<file path="src/rtl/muldiv_unit_pkg.sv">
// muldiv_unit_pkg: op and state encodings shared by the multiply/divide unit and the hazard logic
package muldiv_unit_pkg;
  localparam logic [1:0] MD_MULT  = 2'd0;
  localparam logic [1:0] MD_MULTU = 2'd1;
  localparam logic [1:0] MD_DIV   = 2'd2;
  localparam logic [1:0] MD_DIVU  = 2'd3;
  typedef enum logic [1:0] {IDLE, RUN, FIX, DONE} md_state_e;
endpackage

</file>
<file path="src/rtl/muldiv_unit_if.sv">
// muldiv_unit_if: request, MTHI/MTLO and result signals between execute stage and muldiv_unit
interface muldiv_unit_if #(parameter int WIDTH = 32);
  logic             stall;
  logic             flush;
  logic             start;
  logic [1:0]       op;
  logic [WIDTH-1:0] src_a;
  logic [WIDTH-1:0] src_b;
  logic             hi_we;
  logic             lo_we;
  logic [WIDTH-1:0] wdata;
  logic             busy;
  logic             done;
  logic [WIDTH-1:0] hi;
  logic [WIDTH-1:0] lo;
  modport master (output stall, flush, start, op, src_a, src_b, hi_we, lo_we, wdata,
                  input busy, done, hi, lo);
  modport slave  (input stall, flush, start, op, src_a, src_b, hi_we, lo_we, wdata,
                  output busy, done, hi, lo);
endinterface

</file>
<file path="src/rtl/muldiv_step.sv">
// muldiv_step: one shift-add multiply or restoring shift-subtract divide iteration
module muldiv_step #(parameter int WIDTH = 32) (
  input  logic [WIDTH-1:0] i_hi,
  input  logic [WIDTH-1:0] i_lo,
  input  logic [WIDTH-1:0] i_opnd,
  input  logic             i_div,
  output logic [WIDTH-1:0] o_hi,
  output logic [WIDTH-1:0] o_lo,
  output logic             o_qbit
);
  logic [WIDTH:0] w_sum;
  logic [WIDTH:0] w_sh;
  logic [WIDTH:0] w_diff;
  assign w_sum  = {1'b0, i_hi} + (i_lo[0] ? {1'b0, i_opnd} : '0);
  assign w_sh   = {i_hi, i_lo[WIDTH-1]};
  assign w_diff = w_sh - {1'b0, i_opnd};
  assign o_qbit = i_div & ~w_diff[WIDTH];
  assign o_hi   = i_div ? (o_qbit ? w_diff[WIDTH-1:0] : w_sh[WIDTH-1:0]) : w_sum[WIDTH:1];
  // quotient bit is OR-ed in by the caller, so the divide path leaves bit 0 clear
  assign o_lo   = i_div ? {i_lo[WIDTH-2:0], 1'b0} : {w_sum[0], i_lo[WIDTH-1:1]};
endmodule

</file>
<file path="src/rtl/muldiv_unit.sv">
// muldiv_unit: iterative MULT/MULTU/DIV/DIVU unit owning HI/LO, one bit per cycle
module muldiv_unit
  import muldiv_unit_pkg::*;
#(parameter int WIDTH = 32) (
  input logic         clk,
  input logic         rst_n,
  muldiv_unit_if.slave bus
);
  localparam int CNT_W = $clog2(WIDTH+1);
  md_state_e          r_state, w_next;
  logic [CNT_W-1:0]   r_cnt;
  logic [WIDTH-1:0]   r_p_hi, r_p_lo, r_opnd, r_hi, r_lo;
  logic               r_div, r_neg_q, r_neg_r;
  logic [WIDTH-1:0]   w_step_hi, w_step_lo, w_abs_a, w_abs_b;
  logic               w_step_q, w_signed, w_sa, w_sb, w_go, w_adv;
  logic [2*WIDTH-1:0] w_prod;
  assign w_signed = bus.op == MD_MULT || bus.op == MD_DIV;
  assign w_sa     = w_signed & bus.src_a[WIDTH-1];
  assign w_sb     = w_signed & bus.src_b[WIDTH-1];
  assign w_abs_a  = w_sa ? -bus.src_a : bus.src_a;
  assign w_abs_b  = w_sb ? -bus.src_b : bus.src_b;
  assign w_go     = r_state == IDLE && bus.start && !bus.stall && !bus.flush;
  assign w_adv    = !bus.stall && !bus.flush;
  assign w_prod   = r_neg_q ? -{r_p_hi, r_p_lo} : {r_p_hi, r_p_lo};
  assign bus.busy = r_state == RUN || r_state == FIX;
  assign bus.done = r_state == DONE;
  assign bus.hi   = r_hi;
  assign bus.lo   = r_lo;
  muldiv_step #(.WIDTH(WIDTH)) u_step (
    .i_hi   (r_p_hi),
    .i_lo   (r_p_lo),
    .i_opnd (r_opnd),
    .i_div  (r_div),
    .o_hi   (w_step_hi),
    .o_lo   (w_step_lo),
    .o_qbit (w_step_q)
  );
  always_comb begin
    w_next = r_state;
    if (bus.flush) w_next = IDLE;
    else if (!bus.stall)
      w_next = r_state == IDLE ? (bus.start ? RUN : IDLE) :
               r_state == RUN  ? (r_cnt == CNT_W'(1) ? FIX : RUN) :
               r_state == FIX  ? DONE : IDLE;
  end
  always_ff @(posedge clk or negedge rst_n) begin
    if (!rst_n) begin
      r_state <= IDLE;
      r_cnt   <= '0;
      r_p_hi  <= '0;
      r_p_lo  <= '0;
      r_opnd  <= '0;
      r_div   <= 1'b0;
      r_neg_q <= 1'b0;
      r_neg_r <= 1'b0;
      r_hi    <= '0;
      r_lo    <= '0;
    end else begin
      r_state <= w_next;
      if (w_go) begin
        r_cnt   <= CNT_W'(WIDTH);
        r_div   <= bus.op[1];
        // a zero divisor keeps the all-ones quotient unsigned-looking for DIV too
        r_neg_q <= (w_sa ^ w_sb) & (!bus.op[1] || |bus.src_b);
        r_neg_r <= bus.op[1] & w_sa;
        r_p_hi  <= '0;
        r_p_lo  <= bus.op[1] ? w_abs_a : w_abs_b;
        r_opnd  <= bus.op[1] ? w_abs_b : w_abs_a;
      end else if (r_state == RUN && w_adv) begin
        r_cnt  <= r_cnt - 1'b1;
        r_p_hi <= w_step_hi;
        r_p_lo <= w_step_lo | {{(WIDTH-1){1'b0}}, w_step_q};
      end
      if (r_state == FIX && w_adv) begin
        r_hi <= r_div ? (r_neg_r ? -r_p_hi : r_p_hi) : w_prod[2*WIDTH-1:WIDTH];
        r_lo <= r_div ? (r_neg_q ? -r_p_lo : r_p_lo) : w_prod[WIDTH-1:0];
      end else if (((r_state == IDLE && !bus.start) || r_state == DONE) && !bus.stall) begin
        if (bus.hi_we) r_hi <= bus.wdata;
        if (bus.lo_we) r_lo <= bus.wdata;
      end
    end
  end
endmodule
</file>
<file path="src/flat_wrapper.sv">
// flat-port wrapper written by rule: the top's interface ports become plain ports
module muldiv_unit_flat import muldiv_unit_pkg::*;
#(parameter int WIDTH = 32)
  (clk, rst_n, bus_stall, bus_flush, bus_start, bus_op, bus_src_a, bus_src_b, bus_hi_we, bus_lo_we, bus_wdata, bus_busy, bus_done, bus_hi, bus_lo);
  muldiv_unit_if #(.WIDTH(WIDTH)) bus_i ();
  input logic clk;
  input logic rst_n;
  input wire logic [$bits(bus_i.stall)-1:0] bus_stall;
  input wire logic [$bits(bus_i.flush)-1:0] bus_flush;
  input wire logic [$bits(bus_i.start)-1:0] bus_start;
  input wire logic [$bits(bus_i.op)-1:0] bus_op;
  input wire logic [$bits(bus_i.src_a)-1:0] bus_src_a;
  input wire logic [$bits(bus_i.src_b)-1:0] bus_src_b;
  input wire logic [$bits(bus_i.hi_we)-1:0] bus_hi_we;
  input wire logic [$bits(bus_i.lo_we)-1:0] bus_lo_we;
  input wire logic [$bits(bus_i.wdata)-1:0] bus_wdata;
  output wire logic [$bits(bus_i.busy)-1:0] bus_busy;
  output wire logic [$bits(bus_i.done)-1:0] bus_done;
  output wire logic [$bits(bus_i.hi)-1:0] bus_hi;
  output wire logic [$bits(bus_i.lo)-1:0] bus_lo;
  assign bus_i.stall = bus_stall;
  assign bus_i.flush = bus_flush;
  assign bus_i.start = bus_start;
  assign bus_i.op = bus_op;
  assign bus_i.src_a = bus_src_a;
  assign bus_i.src_b = bus_src_b;
  assign bus_i.hi_we = bus_hi_we;
  assign bus_i.lo_we = bus_lo_we;
  assign bus_i.wdata = bus_wdata;
  assign bus_busy = bus_i.busy;
  assign bus_done = bus_i.done;
  assign bus_hi = bus_i.hi;
  assign bus_lo = bus_i.lo;
  muldiv_unit #(.WIDTH(WIDTH)) u_core (.clk(clk), .rst_n(rst_n), .bus(bus_i));
endmodule
</file>
<file path="config.mk">
export PLATFORM = ihp-sg13g2
export DESIGN_NAME = muldiv_unit_flat
export DESIGN_NICKNAME = d
export VERILOG_FILES = /design/src/rtl/muldiv_unit_pkg.sv /design/src/rtl/muldiv_unit_if.sv /design/src/rtl/muldiv_step.sv /design/src/rtl/muldiv_unit.sv /design/src/flat_wrapper.sv
export SDC_FILE = /design/constraint.sdc
export NUM_CORES = 1
export LEC_CHECK = 0
export BUFFER_PORTS_ARGS = -buffer_cell sg13g2_buf_4
export CAP_MARGIN = 20
export CORE_MARGIN = 20
export CORE_UTILIZATION = 35
export CTS_CLUSTER_SIZE = 6
export DETAILED_ROUTE_END_ITERATION = 16
export GPL_TIMING_DRIVEN = 1
export PLACE_DENSITY = 0.52
export SYNTH_ARGS = -nofsm -noshare
export SYNTH_HDL_FRONTEND = slang
export SYNTH_SLANG_ARGS = --single-unit
</file>
<file path="constraint.sdc">
create_clock -name clk -period 3 [get_ports clk]
set_clock_uncertainty 0.15 [all_clocks]
set_input_delay 0.15 -clock clk [delete_from_list [all_inputs] [get_ports clk]]
set_output_delay 0.15 -clock clk [all_outputs]
set_load 0.05 [all_outputs]
</file>
# After elaboration in Yosys (flattened, before gate mapping)
# Index checks and enable logic that the tools add are counted.
[totals] out_inout_bits=66 inputBits=105 register_bits=171
[classes] bitwise=8 n_mux=32 add_sub_neg=8 reduce_logical=25 eq_ne=6
[ops] operator="32-bit two-way mux" count=22
[ops] operator="32-bit negation" count=4
[ops] operator="64-bit two-way mux" count=1
[ops] operator="64-bit negation" count=1
[ops] operator="32-bit by 33-bit adder with 33-bit output" count=1
[ops] operator="33-bit by 32-bit subtractor with 33-bit output" count=1
[ops] operator="32-bit by 1-bit OR with 32-bit output" count=1
[ops] operator="32-bit OR reduction" count=1
[ops] operator="2-bit two-way mux" count=6
[ops] operator="6-bit two-way mux" count=2
[ops] operator="1-bit logical AND" count=8
[ops] operator="2-bit nonzero test" count=4
[ops] operator="2-bit equality test, second input constant" count=3
[ops] operator="6-bit by 1-bit equality test with 1-bit output, second input constant" count=1
[ops] operator="6-bit by 1-bit subtractor with 6-bit output, second input constant" count=1
[ops] operator="1-bit bitwise AND" count=5
[ops] operator="1-bit logical NOT" count=4
[ops] operator="2-bit logical NOT" count=2
[ops] operator="1-bit logical OR" count=4
[ops] operator="2-bit AND reduction" count=2
[ops] operator="2-bit by 1-bit equality test with 1-bit output, second input constant" count=1
[ops] operator="2-bit by 1-bit inequality test with 1-bit output, second input constant" count=1
[ops] operator="1-bit two-way mux" count=1
[ops] operator="1-bit inverter" count=1
[ops] operator="1-bit XOR" count=1

# Logic depth before layout (Yosys ltp)
# Gate-level depths: netlist of run 1.
[logic_depth] depth_word=7 mapped_depth=21

# Hierarchy
# A second synthesis of run 1 with hierarchy kept.
[hier_totals] cells_unflattened=2448 hier_area_um2=31452.9
[modules_own_cells] mod="muldiv_unit" cells_each=1430 n_inst=1 area_per_inst_um2=21177.1 seq_area_each_um2=8377.1
[modules_own_cells] mod="muldiv_step" cells_each=1018 n_inst=1 area_per_inst_um2=10275.7 seq_area_each_um2=0.0

# Worst setup path after synthesis of run 1
# OpenSTA, ideal clock, no wires.
[synth_path] path_kind="input-to-reg" startpoint="in bus_src_a[0]" endpoint="reg u_core.r_opnd[31]" cell_stages=20 setup_ns=0.128 t_required_ns=2.722 arrival_time_ns=2.330 path_slack_ns=0.392 path_cell_list="buf_4 -> or4_1 -> buf_4 -> nor4_2 -> nand3b_1 -> buf_2 -> nor4_2 -> nand4_1 -> buf_2 -> or3_1 -> buf_4 -> or3_1 -> buf_4 -> nor4_2 -> nor2b_2 -> nor2b_2 -> nor2b_1 -> o21ai_1 -> mux2_1 -> o21ai_1"
[synth_between] elab_chain_len=3
[synth_rtl] item="start: declaration" line_no="flat_wrapper.sv:12" rtl="input wire logic [$bits(bus_i.src_a)-1:0] bus_src_a;"
[synth_rtl] item="32-bit negation" line_no="muldiv_unit.sv:20" rtl="assign w_abs_a = w_sa ? -bus.src_a : bus.src_a;"
[synth_rtl] item="32-bit two-way mux" line_no="muldiv_unit.sv:20"
[synth_rtl] item="32-bit two-way mux" line_no="muldiv_unit.sv:68" rtl="r_opnd <= bus.op[1] ? w_abs_b : w_abs_a;"
[synth_rtl] item="end signal: assignment" line_no="muldiv_unit.sv:68"
[synth_rtl] item="end: declaration" line_no="muldiv_unit.sv:12" rtl="logic [WIDTH-1:0] r_p_hi, r_p_lo, r_opnd, r_hi, r_lo;"
# Every way passes these cells.
# A chain may end at the register's enable or synchronous reset.

# Worst setup path after layout of run 1
[layout_path] startpoint="in bus_src_a[1]" endpoint="reg u_core.r_p_lo[31]"
[layout_between] elab_chain_len=4
[layout_rtl] item="32-bit negation" line_no="muldiv_unit.sv:20"
[layout_rtl] item="32-bit two-way mux" line_no="muldiv_unit.sv:20"
[layout_rtl] item="32-bit two-way mux" line_no="muldiv_unit.sv:67" rtl="r_p_lo <= bus.op[1] ? w_abs_a : w_abs_b;"
[layout_rtl] item="32-bit two-way mux" line_no="muldiv_unit.sv:60" rtl="if (w_go) begin"
[layout_rtl] item="end signal: assignment" line_no="muldiv_unit.sv:67"
[layout_rtl] item="end signal: assignment" line_no="muldiv_unit.sv:72" rtl="r_p_lo <= w_step_lo | {{(WIDTH-1){1'b0}}, w_step_q};"
[layout_rtl] item="end: declaration" line_no="muldiv_unit.sv:12"
# Every way passes these cells.

==> metrics, run 1 <==
status finished with violations; violated checks fanout limit; first-pass GRT wire length roughly 130 mm; critical path fanouts, max 5; area of the core 83700 um^2; antenna violations before repair 0; Clk pin slew, worst setup/hold paths roughly 20 ps; H-tree levels 5; count of cell types in the netlist 33; synth warn 1; vias in the first global route about 17000; antenna diode count 0; #FFs+latches synth between 150 and 200; final core utilization 0.424; Residual DRC 0; fin. max-slew vios 0; via count 17000; clock tree root buffer cell buf_16; GRT Residual Overflow 0; arrival time worst endpoint between 2000 and 3000 ps; crit-path max cell delay ~400 ps; tap cells 0; Max Cap Viol 0; Area Growth Syn to Fin 19.0%; mapped cell area between 20000 and 30000 um^2; final setup violating endpoints 0; gp weighted congestion 0.561; CP Buf/Inv Count 3; pin count of the biggest net entering global routing 17; die height 332 um; Clock Sinks about 170; Worst Hold Depth 3; Port Buffer Count 170; Metal2 Usage GRT 0.228; Tot Pwr 11.9 mW; pwr dens roughly 340 nW/um^2; boundary pin count ~170; worst skew pair latency approximately 310 ps; Final Worst Setup Slack approximately 79 ps; relative slew slack 0.841; critical path type primary input to register; Placement Setup Slack just over 90 ps; Most Frequent Cell on Critical Path nor4_2; CP endpoint kind register; final net count around 2800; drt first pass iters 5; DRT iter0 DRCs between 900 and 1000; sequential area share after synthesis 0.281; Die ar. ~110000 um^2; deepest clock path buffer count 3; FF-to-FF path depth 14; most frequent cells in the layout o21ai_1 (326), nand2_1 (310), buf_1 (292); Tcrit/Tclk final 0.974; CTS tree done; worst hold path type primary input to register; most common flop cell mapped by yosys dfrbpq_1; worst path required time around 3000 ps; startpoint type of the worst setup path primary input; Net Sw Frac 0.336; most common cell after layout, fill and taps aside o21ai_1; Metal3 usage 0.180; chip width approximately 330 um; GR peak layer Metal2; CP delay by family, top simple AND/OR/NAND/NOR gates; peak supply drop 10.1 mV; HPWL Detailed 72.5 mm; CTS buffer count about 50; final hold vios 0; share of cells above drive strength 1 0.0993; Overall Global Routing Usage 0.101; max-fanout violation count 1; RSZ-0062 raised after global routing yes; Routed WL 86.2 mm; setup_tns 0 ps; Flop pwr share 0.352; hold slack between 10 and 15 ps; Via density 6.35; Slew @ Worst Pin between 300 and 400 ps; CP max stage cell dlygate4sd3_1; sw power around 4 mW; max frequency 342 MHz; Avg Cell Area, Syn 12.6 um^2; WL per Instance 32.3 um; worst reg2reg setup slack approximately 170 ps; Post-DRT Antenna Nets 0; Mapped Cells between 2000 and 2500; static leakage ~3200 nW; Cell Chain, Critical Path buf_4 > or4_1 > nor4_2 > nand3b_1 > nor4_2 > nand4_1 > buf_2 > or3_1 > or3_1 > nor4_2 > nor2b_2 > nor2b_2 > nor2b_1 > o21ai_1 > a221oi_1 > dlygate4sd3_1; Gate power share 0.369; internal power between 7 and 8 mW; Worst path depth 16; GR Util Metal4 0.00123; row cnt 76; clock power share 0.280; Initial Util 0.356; Tmin final just under 3000 ps; Synthesized Nets approximately 2500
[Yosys cell counts, types with 9 or more instances]
cell type    n  area [um^2]
inv_1       73          397
a22oi_1     39          423
o21ai_1    326         2960
buf_2       33          299
dfrbpq_1   171         8380
buf_1      247         1790
nor2b_1     71          644
nand3b_1    16          203
xnor2_1    178         2580
or4_1        9          131
nand2_1    310         2250
nand3_1     40          363
nand4_1     15          163
nor4_2      10          218
buf_4       11          160
xor2_1      77         1120
nor4_1      25          272
a21oi_1    190         1720
or2_1       21          191
nor3_1      63          572
or3_1       13          165
and2_1      27          245
mux2_1     101         1830
a221oi_1    24          348
a21o_1      19          241
nor2_1     205         1490
nand2b_1    40          363
[flip-flops by register name, indices dropped and copies added, names as in the netlist]
register / flops
u_core.r_div: 1
u_core.r_state: 2
u_core.r_p_hi: 32
u_core.r_neg_r: 1
u_core.r_neg_q: 1
u_core.r_cnt: 6
u_core.bus.hi: 32
u_core.r_opnd: 32
u_core.r_p_lo: 32
u_core.bus.lo: 32
[power groups by stage]
| stage | Clock [mW] | Sequential [mW] | Combinational [mW] |
|---|---|---|---|
| floorplan | 0 | 4.20 | 2.87 |
| global placement | 0 | 4.21 | 4.25 |
| detailed placement | 0 | 4.21 | 4.28 |
| CTS | 3.35 | 4.19 | 4.35 |
| global route | 3.47 | 4.25 | 4.81 |
| finish | 3.34 | 4.19 | 4.40 |
[tightest hold or removal path, delay by kind of cell]
| kind | cells | cell delay [ps] |
|---|---|---|
| AOI/OAI and AO/OA | 2 | 200 |
| buffers and inverters | 1 | 70 |
[cell families after synthesis]
kind of cell	count (synthesis)	share of synthesized area
and+or+nand+nor	881	0.251
DFF	171	0.281
muxes	101	0.0615
buffers and inverters	366	0.0905
xor gates and xnor gates	255	0.124
AOI/OAI and AO/OA	598	0.191
[metal layers]
metal	wire, um	vias to the layer above
Metal4	2380	10
Metal2	41400	7931
Metal3	42400	389
Metal1	-	8628
Metal5	111	-
[through the flow]
stage | std cells | cell area, um^2
floorplan | 2372 | 29800
global placement | 2553 | 32200
detailed placement | 2553 | 32200
CTS | 2662 | 35300
global route | 2670 | 35400
finish | 2670 | 35400
[path summary, 6_finish.rpt]
check	start	endpoint
worst min register to register	u_core.r_cnt[4]	u_core.r_cnt[4]
min in group asynchronous	rst_n	u_core.r_opnd[27]
worst max register to register	u_core.r_p_lo[3]	u_core.bus.hi[21]
max in group asynchronous	rst_n	u_core.bus.lo[8]
worst max-delay path	bus_src_a[1]	u_core.r_p_lo[31]
worst min-delay path	bus_src_b[0]	u_core.r_p_lo[0]
[layout make-up]
cell class / count / area [um^2]
Multi-Input combinational cell: 1835 / 18700
Sequential cell: 171 / 8380
Clock inverter: 11 / 59.9
Inverter: 73 / 399
Timing Repair Buffer: 531 / 5640
Fill cell: 5353 / 48300
Clock buffer: 49 / 2220
[timing repair]
item	in CTS	in global routing
hold buffers	49	1
hold endpoints to repair	78	1
setup buffers	0	7
endpoints found under the setup margin	0	35
resized for setup	0	12
No activity file was read; power rests on OpenSTA's default activity.
==> run 2, diff against run 1 <==
Settings changed: CELL_PAD_IN_SITES_DETAIL_PLACEMENT set to 1, CELL_PAD_IN_SITES_GLOBAL_PLACEMENT set to 2, PLACE_DENSITY 0.52 to 0.78.
==> run 2 against run 1 <==
Effect of this change:
- the flow still finishes with violations (fanout limit)
- final cell count fell by 0.19%
- setup slack better by 78 ps
- largest cell class unchanged
- global-route usage is 0.79 points higher
- fmax up 2.7%
- power rose by 0.39%
==> metrics, run 2 (same netlist as run 1, synthesis figures left out) <==
status finished with violations; violated checks fanout limit; vias in the first global route 17900; critical path type primary input to register; Cell Chain, Critical Path buf_4 > or4_1 > nor4_2 > nand3b_1 > nor4_2 > nand4_1 > buf_2 > or3_1 > or3_1 > nor4_2 > nor2b_2 > nor2b_2 > nor2b_1 > o21ai_1 > a221oi_1 > dlygate4sd3_1; antenna diode count 0; boundary pin count approximately 170; Clock Sinks between 150 and 200; via count approximately 17000; Tot Pwr 12.0 mW; Port Buffer Count 170; Final Cell Area approximately 35000 um^2; Die ar. between 100000 and 150000 um^2; Via density 6.47; startpoint type of the worst setup path primary input; GRT Residual Overflow 0; multi-input logic area 18700 um^2; area of the core 83700 um^2; row cnt 76; Max Cap Viol 0; Residual DRC 0; Tcrit/Tclk final 0.948; Area Growth Syn to Fin 18.9%; first-pass GRT wire length 138 mm; worst hold path type primary input to register; Overall Global Routing Usage 0.109; peak supply drop between 9 and 10 mV; H-tree levels 5; clock tree root buffer cell buf_16; drt first pass iters 4; Tmin final ~2800 ps; Initial Util 0.356; static leakage ~3000 nW; WL per Instance around 35 um; RSZ-0062 raised after global routing yes; DRT iter0 DRCs 978; relative slew slack 0.810; deepest clock path buffer count 3; final setup violating endpoints 0; critical path fanouts, max 4; Final Worst Setup Slack between 150 and 200 ps; Area after DPL 32200 um^2; HPWL Detailed around 78 mm; Routed WL between 90 and 100 mm; CTS buffer count 49; most frequent cells in the layout o21ai_1 (326), nand2_1 (310), buf_1 (272); worst path required time ~3000 ps; Most Frequent Cell on Critical Path nor4_2; worst skew pair latency around 310 ps; CTS tree done; CP endpoint kind register; Placement Setup Slack around 34 ps; fin. max-slew vios 0; final net count 2761; FILL cells 6128; CP Buf/Inv Count 3; most common cell after layout, fill and taps aside o21ai_1; die height between 300 and 400 um; routed length on Metal2 approximately 46 mm; antenna violations before repair 0; CP delay by family, top simple AND/OR/NAND/NOR gates; Clk pin slew, worst setup/hold paths roughly 20 ps; share of cells above drive strength 1 0.104; chip width about 330 um; max frequency roughly 350 MHz; crit-path max cell delay 390 ps; Slew @ Worst Pin ~480 ps; FF+latch area around 8400 um^2; pin count of the biggest net entering global routing 17; max-fanout violation count 1; gp weighted congestion roughly 0.55; final hold vios 0; pwr dens 338 nW/um^2; arrival time worst endpoint between 2000 and 3000 ps; CP max stage cell dlygate4sd3_1; Post-DRT Antenna Nets 0; Metal3 wire len about 45 mm; WL Metal4 between 2 and 2.5 mm; tap cells 0
==> run 2: per-layer routing <==
| metal | part of all wire | track usage | vias to the layer above |
|---|---|---|---|
| Metal1 | - | - | 8611 |
| Metal2 | 0.50 | 0.251 | 8328 |
| Metal3 | 0.48 | 0.190 | 296 |
| Metal4 | 0.021 | 0.00246 | 2 |
| Metal5 | 0.000011 | 0 | - |
==> run 2: area by class of cell <==
class | count | area share
clock buffer | 49 | 0.0628
clock inverter | 11 | 0.00169
inverter | 73 | 0.0112
multi-input combinational | 1835 | 0.529
sequential | 171 | 0.237
timing repair buffer | 526 | 0.159
==> run 2: path summary, 6_finish.rpt <==
check	start	to	slack, ps	cells after the start
setup / recovery	bus_src_a[1]	u_core.r_p_lo[31]	160	16
max in group asynchronous	rst_n	u_core.r_p_hi[13]	1600	5
min in group asynchronous	rst_n	u_core.r_opnd[28]	340	2
setup reg to reg	u_core.r_p_hi[2]	u_core.r_p_hi[28]	200	19
hold reg to reg	u_core.r_cnt[4]	u_core.r_cnt[4]	170	2
hold / removal	bus_stall	u_core.r_state[1]	40	4
==> run 2: worst min-delay path: stages <==
cell and delay (ps):
buf_4 70, nor2_1 90, mux2_1 110, nor2_1 30
==> run 2: power by group <==
| part | internal [mW] | switching, mW |
|---|---|---|
| clock network | 2.38 | 0.934 |
| registers | 3.76 | 0.461 |
| logic | 1.75 | 2.69 |
| total | 7.89 | 4.08 |
==> run 2: stage by stage <==
step,TNS [ps],cells,hold slack [ps],util
2_1_floorplan,0,2372,97.0,-
3_3_place_gp,0,2547,143,0.385
3_5_place_dp,0,2547,151,0.385
4_1_cts,0,2654,0.587,0.421
5_1_grt,-60.3,2665,29.2,0.423
6_report,0,2665,38.5,0.423
==> run 2: repair_timing <==
| action | 4_1_cts | 5_1_grt |
|---|---|---|
| endpoints found under the setup margin | 0 | 33 |
| hold buffers | 47 | 0 |
| setup buffers | 0 | 11 |
| hold endpoints to repair | 73 | 0 |
| resized for setup | 0 | 7 |
